==> config.mk <==
export PLATFORM = ihp-sg13g2
export DESIGN_NAME = pwm_from_count
export DESIGN_NICKNAME = d
export VERILOG_FILES = /design/src/rtl/pwm_from_count.sv
export SDC_FILE = /design/constraint.sdc
export NUM_CORES = 1
export LEC_CHECK = 0
export BUFFER_PORTS_ARGS = -buffer_cell sg13g2_buf_1
export CORE_MARGIN = 25
export CORE_UTILIZATION = 47
export DETAILED_ROUTE_END_ITERATION = 8
export GPL_TIMING_DRIVEN = 1
export PLACE_DENSITY = 0.72
export SETUP_SLACK_MARGIN = 0.2
export SYNTH_ARGS = -nofsm -noshare
export SYNTH_HDL_FRONTEND = slang
export SYNTH_SLANG_ARGS = --single-unit
==> constraint.sdc <==
create_clock -name clk -period 1.3 [get_ports clk]
set_input_delay 0.26 -clock clk [delete_from_list [all_inputs] [get_ports clk]]
set_output_delay 0.26 -clock clk [all_outputs]
set_load 0.05 [all_outputs]
==> src/rtl/pwm_from_count.sv <==
// pwm_from_count
// Turns the count of a free-running up counter into a registered PWM output.
// Duty values arrive through a valid/ready port into a shadow register. They
// are promoted to the active duty only at a counter wrap, or when the block
// resynchronises to the counter. Count discontinuities raise a sticky error
// and force a resync.

module pwm_from_count #(
  parameter int CW = 4,
  parameter int DW = CW + 1
) (
  input  logic          clk,
  input  logic          rst,
  input  logic          en,
  input  logic [CW-1:0] cnt,
  input  logic [DW-1:0] duty_in,
  input  logic          duty_valid,
  output logic          duty_ready,
  input  logic          err_clr,
  output logic          pwm,
  output logic          wrap,
  output logic [DW-1:0] active_duty,
  output logic          sync_err
);

  // 2^CW: the largest legal duty, which means always high.
  localparam logic [DW-1:0] DUTY_MAX = {1'b1, {CW{1'b0}}};
  localparam logic [CW-1:0] CNT_MAX  = {CW{1'b1}};
  localparam logic [CW-1:0] CNT_ZERO = {CW{1'b0}};
  localparam logic [CW-1:0] CNT_ONE  = {{(CW-1){1'b0}}, 1'b1};

  typedef enum logic [0:0] {
    ST_WAIT_SYNC = 1'b0,
    ST_RUN       = 1'b1
  } state_t;

  state_t        r_state;
  logic          r_pwm;
  logic          r_wrap;
  logic [DW-1:0] r_active;
  logic [DW-1:0] r_shadow;
  logic          r_pending;
  logic          r_sync_err;
  logic [CW-1:0] r_prev_cnt;

  state_t        w_state_nxt;
  logic          w_pwm_nxt;
  logic          w_wrap_nxt;
  logic [DW-1:0] w_active_nxt;
  logic [DW-1:0] w_shadow_nxt;
  logic          w_pending_nxt;
  logic          w_err_set;
  logic          w_err_nxt;
  logic [CW-1:0] w_prev_nxt;

  logic          w_xfer;
  logic [DW-1:0] w_duty_sat;
  logic [CW-1:0] w_cnt_expect;
  logic          w_is_wrap;

  // A new duty may enter the shadow register only while nothing is pending.
  assign w_xfer       = duty_valid & ~r_pending;
  // Out-of-range requests are clamped to the always-high duty.
  assign w_duty_sat   = (duty_in > DUTY_MAX) ? DUTY_MAX : duty_in;
  // The next count we expect from a healthy counter (modulo 2^CW).
  assign w_cnt_expect = r_prev_cnt + CNT_ONE;
  assign w_is_wrap    = (r_prev_cnt == CNT_MAX) && (cnt == CNT_ZERO);

  // Next-state, duty promotion, PWM compare and shadow-load logic.
  always_comb begin
    w_state_nxt   = r_state;
    w_pwm_nxt     = 1'b0;
    w_wrap_nxt    = 1'b0;
    w_active_nxt  = r_active;
    w_shadow_nxt  = r_shadow;
    w_pending_nxt = r_pending;
    w_err_set     = 1'b0;
    w_prev_nxt    = r_prev_cnt;

    if (!en) begin
      // Disabled: park in resync. The output stays low and no sequence check runs.
      w_state_nxt = ST_WAIT_SYNC;
    end else begin
      case (r_state)
        ST_WAIT_SYNC: begin
          if (cnt == CNT_ZERO) begin
            // Lock on at count 0. Take the buffered duty, and drive the
            // first RUN cycle from cnt=0 against that duty.
            w_state_nxt   = ST_RUN;
            w_active_nxt  = r_shadow;
            w_pending_nxt = 1'b0;
            w_prev_nxt    = cnt;
            w_pwm_nxt     = ({1'b0, cnt} < r_shadow);
          end else begin
            w_state_nxt = ST_WAIT_SYNC;
          end
        end
        ST_RUN: begin
          if (cnt != w_cnt_expect) begin
            // Counter jumped: flag it and wait for the next count 0.
            w_state_nxt = ST_WAIT_SYNC;
            w_err_set   = 1'b1;
          end else begin
            if (w_is_wrap) begin
              w_wrap_nxt = 1'b1;
              if (r_pending) begin
                w_active_nxt  = r_shadow;
                w_pending_nxt = 1'b0;
              end else begin
                w_pending_nxt = r_pending;
              end
            end else begin
              w_wrap_nxt = 1'b0;
            end
            // The compare uses the duty that applies from this cycle on.
            w_pwm_nxt  = ({1'b0, cnt} < w_active_nxt);
            w_prev_nxt = cnt;
          end
        end
        default: begin
          w_state_nxt = ST_WAIT_SYNC;
        end
      endcase
    end

    // A transfer only happens with pending=0, so it never collides with a
    // promotion. Its pending=1 also overrides the clear done on resync entry.
    if (w_xfer) begin
      w_shadow_nxt  = w_duty_sat;
      w_pending_nxt = 1'b1;
    end else begin
      w_shadow_nxt = w_shadow_nxt;
    end
  end

  // Sticky error: a new error wins over a clear in the same cycle.
  always_comb begin
    w_err_nxt = r_sync_err;
    if (w_err_set) begin
      w_err_nxt = 1'b1;
    end else if (err_clr) begin
      w_err_nxt = 1'b0;
    end else begin
      w_err_nxt = r_sync_err;
    end
  end

  // State and output registers with asynchronous active-low reset.
  always_ff @(posedge clk or negedge rst) begin
    if (!rst) begin
      r_state    <= ST_WAIT_SYNC;
      r_pwm      <= 1'b0;
      r_wrap     <= 1'b0;
      r_active   <= {DW{1'b0}};
      r_shadow   <= {DW{1'b0}};
      r_pending  <= 1'b0;
      r_sync_err <= 1'b0;
      r_prev_cnt <= {CW{1'b0}};
    end else begin
      r_state    <= w_state_nxt;
      r_pwm      <= w_pwm_nxt;
      r_wrap     <= w_wrap_nxt;
      r_active   <= w_active_nxt;
      r_shadow   <= w_shadow_nxt;
      r_pending  <= w_pending_nxt;
      r_sync_err <= w_err_nxt;
      r_prev_cnt <= w_prev_nxt;
    end
  end

  assign duty_ready  = ~r_pending;
  assign pwm         = r_pwm;
  assign wrap        = r_wrap;
  assign active_duty = r_active;
  assign sync_err    = r_sync_err;

endmodule

==> metrics, run 1 <==
Metal2 Usage GRT 11.7%; Max Cap Viol 0; DP Area 0.00217 mm2; Detailed Route Iter0 Violations 81; via count 902; flop and latch count out of synthesis 19; port buffer count 22; Setup Skew 0.00705 ns; FF-to-FF End active_duty[4]; Final setup violation count 0; placed insts 146; Design Area, Final 0.00230 mm2; vias in the first global route 982; drt drc 0; Hold Violations, Final 0; Max H-tree Level 2; worst vdd ir 0.00637 V; clock slew at reported path FFs 0.06 ns; GR Metal4 Demand/Resource 0.151%; critical path arrival 1.25 ns; Final Max Tran Viols 0; setup TNS 0 ns; DP Wirelength 2.91 mm; cell with the most instances after synthesis dfrbpq_1; Setup crit start kind register; hold_buf cts 0; synth top area cells dfrbpq_1 50%, mux2_1 13%, o21ai_1 5.3%, nand2b_1 4.4%, nand2_1 3.9%; Req. time, crit path 1.37 ns; clock root buffer buf_2; Area growth syn-to-layout 22.8%; Critical R2R Launch r_prev_cnt[3]; post-synth cell types 26; RSZ-0062 raised after global routing true; RePlAce Congestion 0.479; fraction of layout cells with a size suffix above 1 14.9%; highest fanout seen on the critical path 5; hold wc startpoint duty_in[2]; area of the multi-input gates 893 um2; GR peak layer Metal2; initial antenna violation count 0; Worst Hold Class input pin to register; Reg area 936 um2; chip height 113 um; min cycle time layout 1.17 ns; Worst Hold Path EP r_shadow[2]; Avg WL per Cell 22.5 um; Mean Syn Cell Area 17.5 um2; Yosys top cell area share 49.6%; Synth warnings 1; clock sink count 19; reg-to-reg slack, setup 0.13 ns; IO Pins 23; pin count of the biggest net entering global routing 8; TAP cells 0; max-fanout violation count 0; status complete, no violations; syn nets 121; Synth Flop Type dfrbpq_1; die width 113 um; Worst Hold Depth 3; clk buf depth 2; Starting Density 49.7%; Least-Margin Pin Slew 0.225 ns; post-synth top area cell dfrbpq_1; synthesized instance count 107; diodes inserted 0; Fillers 209; r2r worst-path depth 8; CTS Buf Count 5; register area share after synthesis 49.6%; fin cells 161; PD cells 648 mW/mm2; Pre-Repair DR Iteration Count 4; CP Capture Type register; Netlist Area Pre-Place 0.00188 mm2; LEAKAGE 0.103 uW; WS Path Type register to register; Peak Freq 853 MHz; Rel. slew slack 91.0%; final wirelength 3.62 mm; Die Area 0.0128 mm2; crit share post-route 90.2%; first-pass GRT wire length 5.98 mm; latest clock arrival within the worst-skew pair 0.19 ns; top post-synthesis cells by count 19 x dfrbpq_1, 13 x mux2_1, 11 x o21ai_1; Nets 176; Via density 5.60; TritonCTS clock tree built; core area 0.00377 mm2; row cnt 16; Metal3 usage 6.47%; Overall Global Routing Usage 4.42%; total congestion overflow 0; ANT nets after route 0
per-layer routing:
metal	routed length [um]	vias up	share of wire, %
Metal3	1410	30	39
Metal4	138	2	3.8
Metal2	2070	377	57
Metal5	6	-	0.17
Metal1	-	493	-
metrics by stage:
stage                     hold slack, ns  setup slack (ns)  util, %  power, uW
final                              0.238             0.128     61.1       1490
after global routing               0.225            0.0277     61.1       1570
after CTS                          0.229             0.124     60.9       1500
after detailed placement           0.282           -0.0631     57.4       1270
after global placement             0.277           -0.0317     57.4       1260
after floorplan                    0.277             0.129        -       1170
repair_timing:
item | CTS | global route
setup buffers | 9 | 0
pin swaps | 3 | 3
endpoints found under the hold margin | 0 | 0
setup endpoints to repair | 11 | 13
gates resized for setup | 6 | 2
cell families (layout without fill, tap and decap cells):
logic type             count (synthesis)  after routing  share of synthesized area [%]
AO/OA/AOI/OAI                         19             19                           10.2
XOR/XNOR                               3              3                           2.32
buffers and inverters                 10             64                           3.68
flip-flops                            19             19                           49.6
multiplexers                          15             15                           14.7
AND/OR/NAND/NOR                       41             41                           19.5
worst max-delay path, cell delays in order (launching register included):
cell	delay [ns]
dfrbpq_2	0.21
xnor2_1	0.12
buf_1	0.10
a221oi_1	0.18
nor2_2	0.06
nor2b_2	0.08
inv_4	0.04
nand2_2	0.07
mux2_1	0.18
cells in the final DEF, fill, tap and decap left out, drive strengths merged:
cell / Yosys / layout
nand2: 11 / 11
inv: 9 / 10
nor2: 7 / 7
a22oi: 2 / 2
a21o: 1 / 1
a21oi: 3 / 3
buf: 1 / 54
nand3: 3 / 3
xnor2: 3 / 3
nor3: 2 / 2
or2: 1 / 1
and2: 3 / 3
mux2: 15 / 15
nor2b: 2 / 2
a221oi: 2 / 2
nand2b: 9 / 9
o21ai: 11 / 11
dfrbpq: 19 / 19
nand4: 1 / 1
nor4: 2 / 2
sequential cells by signal, indices dropped and copies added, names as in the netlist:
name and flops:
r_state 1, r_pending 1, r_shadow 5, sync_err 1, wrap 1, active_duty 5
r_prev_cnt 4, pwm 1
worst max-delay path by stage:
| stage | cells past startpoint | to | from | slack (ns) |
|---|---|---|---|---|
| finish | 8 | active_duty[4] | r_prev_cnt[3] | 0.13 |
| global route | 8 | active_duty[4] | r_prev_cnt[3] | 0.03 |
| CTS | 8 | active_duty[4] | r_prev_cnt[3] | 0.12 |
| detailed placement | 9 | r_prev_cnt[1] | cnt[1] | -0.06 |
| global placement | 9 | active_duty[0] | cnt[1] | -0.03 |
| floorplan | 7 | pwm | cnt[3] | 0.13 |
power by group:
part	internal [uW]	switching [uW]	total, uW
logic	147	173	319
clock network	78.7	122	200
registers	917	56.9	974
total	1140	351	1490
cell type report:
class	count	share of cell area (%)
timing repair buffer	49	16.1
clock buffer	5	1.97
clock inverter	1	0.236
multi-input combinational	78	38.7
sequential	19	40.6
inverter	9	2.36
Note: power is estimated with default switching activity, not from simulation.
==> run 2: changes to the inputs <==
- CORE_MARGIN: 25 -> default
- SLEW_MARGIN: default -> 20
==> metrics, run 2 (synthesized netlist as in run 1, its figures left out) <==
status complete, no violations; TritonCTS clock tree built; Starting Density 49.3%; most frequent cells in the layout 48 x buf_1, 16 x dfrbpq_1, 13 x mux2_1, 11 x o21ai_1, 10 x nand2_1; Final setup violation count 0; r2r worst-path depth 8; worst setup path end active_duty[3]; Setup crit start kind register; start point of the critical path r_prev_cnt[3]; most common cell after layout, fill and taps aside buf_1; Final Max Tran Viols 0; clk buf depth 2; crit share post-route 92.5%; CP Capture Type register; CTS Buf Count 5; diodes inserted 0; via count 926; Avg WL per Cell 21.4 um; Rel. slew slack 91.1%; final wirelength 3.54 mm; Detailed Route Iter0 Violations 58; RSZ-0062 raised after global routing true; critical-path cell list xnor2_1 > buf_1 > a221oi_1 > nor2_2 > nor2b_2 > inv_4 > nand2_2 > mux2_1; die width 98.2 um; vias in the first global route 935; Peak Freq 832 MHz; setup TNS 0 ns; fraction of layout cells with a size suffix above 1 14.5%; Area growth syn-to-layout 24.6%; Least-Margin Pin Slew 0.222 ns; RePlAce Congestion 0.474; WS Path Type register to register; Via density 5.61; fin util 61.5%; clock sink count 19; port buffer count 22; pin count of the biggest net entering global routing 8; IO Pins 23; chip height 98.2 um; clock slew at reported path FFs 0.06 ns; initial antenna violation count 0; clock root buffer buf_2; row cnt 16; Nets 180; Max Cap Viol 0; DP Wirelength 2.85 mm; Max H-tree Level 2; Slowest-stage cell, CP dfrbpq_2; max-fanout violation count 0; critical path arrival 1.27 ns; drt drc 0; highest fanout seen on the critical path 5; reg-to-reg slack, setup 0.1 ns; PD cells 639 mW/mm2; Metal2 wire length 2.08 mm; worst vdd ir 0.00660 V; TAP cells 0; Overall Global Routing Usage 5.51%; hold_buf cts 0; Critical R2R Launch r_prev_cnt[3]; ANT nets after route 0; min cycle time layout 1.20 ns; Metal3 wire len 1.33 mm; Die Area 0.00964 mm2; first-pass GRT wire length 5.68 mm; FF-to-FF End active_duty[3]; latest clock arrival within the worst-skew pair 0.19 ns; Pre-Repair DR Iteration Count 4; Worst Hold Class input pin to register; Setup Skew 0.00688 ns; slowest stage delay, CP 0.21 ns; Req. time, crit path 1.37 ns; LEAKAGE 0.102 uW; core area 0.00380 mm2; Metal4 wire length 129 um; Hold Violations, Final 0; total congestion overflow 0
run 2: power breakdown:
part | internal [uW] | switching, uW
logic | 147 | 177
clock network | 78.7 | 118
registers | 917 | 54.7
run 2: how the worst min path moves through the flow:
stage / from / end / slack (ns) / cells after the start
6_report: duty_in[2] / r_shadow[2] / 0.24 / 3
2_1_floorplan: r_shadow[3] / r_shadow[3] / 0.28 / 2
5_1_grt: duty_in[2] / r_shadow[2] / 0.23 / 3
3_5_place_dp: sync_err / sync_err / 0.28 / 2
3_3_place_gp: sync_err / sync_err / 0.28 / 2
4_1_cts: duty_in[2] / r_shadow[2] / 0.24 / 3
run 2: stage by stage:
step	total power [uW]	cells	hold WS (ns)	setup slack (ns)	area, um2
after global placement	1250	146	0.277	-0.0340	2170
after CTS	1490	163	0.238	0.127	2310
after detailed placement	1270	146	0.282	-0.0483	2170
final	1490	165	0.241	0.0979	2340
after global routing	1560	165	0.234	0.00251	2340
after floorplan	1170	107	0.277	0.129	1880
run 2: cell type report:
cell class | count | area, um2
Multi-Input combinational cell | 78 | 896
Inverter | 9 | 54.4
Fill cell | 210 | 1470
Timing Repair Buffer | 53 | 399
Sequential cell | 19 | 936
Clock inverter | 1 | 5.44
Clock buffer | 5 | 45.4
run 2: routing by layer:
metal   vias to the layer above  share of wire [%]  track usage [%]
Metal4                        0                3.6            0.156
Metal1                      501                  -                -
Metal2                      398                 59             15.7
Metal5                        -                  0                0
Metal3                       27                 38             7.35
run 2: what timing repair did:
item | CTS | global route
setup buffers | 11 | 2
endpoints found under the hold margin | 0 | 0
pin swaps | 5 | 4
setup endpoints to repair | 11 | 13
resized for setup | 5 | 3
run 2: worst max-delay path: cells and delay by family, from the launching register on:
kind                   cells  cell delay [ns]
flip-flops                 1             0.21
AO/OA/AOI/OAI              1             0.18
buffers and inverters      2             0.14
multiplexers               1             0.18
XOR/XNOR                   1             0.15
AND/OR/NAND/NOR            3             0.23
==> run 3: changes to the inputs <==
- CORE_AREA: default -> 18 18 81 84
- CORE_UTILIZATION: 47 -> default
- DIE_AREA: default -> 0 0 99 102
- PLACE_DENSITY: 0.72 -> 0.73
==> metrics, run 3 (synthesized netlist as in run 1, its figures left out) <==
status complete, no violations; Detailed Route Iter0 Violations 88; fin cells 158; Reg area 938 um2; Least-Margin Pin Slew 0.238 ns; Final setup violation count 0; Design Area, Final 0.00231 mm2; clock sink count 19; Pre-Repair DR Iteration Count 4; final wirelength 3.58 mm; Max Cap Viol 0; clk buf depth 2; worst vdd ir 0.00576 V; Starting Density 46.8%; diodes inserted 0; vias in the first global route 924; total congestion overflow 0; Die Area 0.0101 mm2; pin count of the biggest net entering global routing 9; ANT nets after route 0; Avg WL per Cell 22.7 um; final worst setup slack 0.118 ns; fraction of layout cells with a size suffix above 1 15.8%; drt drc 0; TritonCTS clock tree built; Max H-tree Level 2; Req. time, crit path 1.38 ns; most frequent cells in the layout 41 x buf_1, 15 x dfrbpq_1, 13 x mux2_1, 11 x o21ai_1, 10 x nand2_1; Area growth syn-to-layout 22.9%; Rel. slew slack 90.5%; highest fanout seen on the critical path 5; total chip power 1510 uW; IO Pins 23; Via density 5.56; setup TNS 0 ns; RePlAce Congestion 0.477; via count 878; Final Max Tran Viols 0; LEAKAGE 0.117 uW; chip height 102 um; TAP cells 0; core area 0.00401 mm2; CP Capture Type register; most common cell after layout, fill and taps aside buf_1; min cycle time layout 1.18 ns; area of the multi-input gates 900 um2; pre-CTS setup slack -0.0637 ns; Hold Violations, Final 0; Worst Hold Class input pin to register; Nets 173; slowest stage delay, CP 0.21 ns; Fillers 223; clock root buffer buf_2; DP Wirelength 2.73 mm; die width 99 um; clock slew at reported path FFs 0.06 ns; max-fanout violation count 0; DP Area 0.00215 mm2; critical-path cell list xnor2_1 > buf_1 > nor4_2 > a221oi_1 > nor2_2 > nor2b_2 > inv_4 > nand2_2 > mux2_1; CTS Buf Count 5; first-pass GRT wire length 5.95 mm; Overall Global Routing Usage 5.59%; Setup crit start kind register; placed insts 143; port buffer count 22; hold_buf cts 0; WS Path Type register to register; Slowest-stage cell, CP dfrbpq_2; RSZ-0062 raised after global routing true; critical path arrival 1.26 ns; crit share post-route 90.9%; Setup Skew 0.00368 ns; latest clock arrival within the worst-skew pair 0.20 ns; initial antenna violation count 0; PD cells 654 mW/mm2; Peak Freq 846 MHz; row cnt 17
-- run 3: cell types whose count changed in the layout (fill, tap and decap cells not counted) --
| cell | change |
|---|---|
| buf_1 | -7 |
| buf_2 | -1 |
| buf_8 | +1 |
| dfrbpq_1 | -1 |
| dfrbpq_2 | +1 |
| nor2_1 | +1 |
| nor2_2 | -1 |
| nor3_1 | -1 |
| nor3_2 | +1 |
-- run 3: final timing paths --
kind / endpoint / slack (ns) / startpoint / depth (start not counted)
setup / recovery: active_duty[0] / 0.12 / r_prev_cnt[3] / 9
hold / removal: r_shadow[2] / 0.23 / duty_in[2] / 3
setup reg to reg: active_duty[0] / 0.12 / r_prev_cnt[3] / 9
hold reg to reg: sync_err / 0.32 / sync_err / 2
max in group asynchronous: r_pending / 0.68 / rst / 2
min in group asynchronous: pwm / 0.32 / rst / 1
-- run 3: cell type report --
| class | count | share of cell area, % |
|---|---|---|
| Clock inverter | 1 | 0.236 |
| Multi-Input combinational cell | 78 | 39.0 |
| Inverter | 9 | 2.36 |
| Sequential cell | 19 | 40.7 |
| Clock buffer | 5 | 1.97 |
| Timing Repair Buffer | 46 | 15.7 |
-- run 3: power breakdown --
group          switching, uW  internal (uW)  total [uW]
Sequential              56.8            918         975
Clock                    130           78.9         209
Combinational            175            149         324
-- run 3: timing repair --
| action | CTS | global route |
|---|---|---|
| pin swaps | 3 | 1 |
| setup endpoints to repair | 12 | 12 |
| setup buffers | 6 | 3 |
| hold endpoints to repair | 0 | 0 |
| resized for setup | 6 | 3 |
-- run 3: critical path: cells and delay by family, from the launching register on --
kind / cells / cell delay [ns]
compound gates: 1 / 0.09
buf+inv: 2 / 0.13
xor+xnor: 1 / 0.10
mux: 1 / 0.16
flops: 1 / 0.21
simple gates: 4 / 0.38
-- run 3: metal layers --
layer	up-vias	wire length (um)	track usage, %
Metal1	486	-	-
Metal5	-	0	0
Metal3	6	1400	7.32
Metal4	0	21	0
Metal2	386	2160	15.9
-- run 3: per-stage QoR --
| step | hold slack [ns] | utilization [%] |
|---|---|---|
| after CTS | 0.220 | 56.4 |
| after global placement | 0.276 | 53.6 |
| final | 0.229 | 57.5 |
| after global routing | 0.201 | 57.5 |
| after detailed placement | 0.285 | 53.6 |
| after floorplan | 0.277 | - |
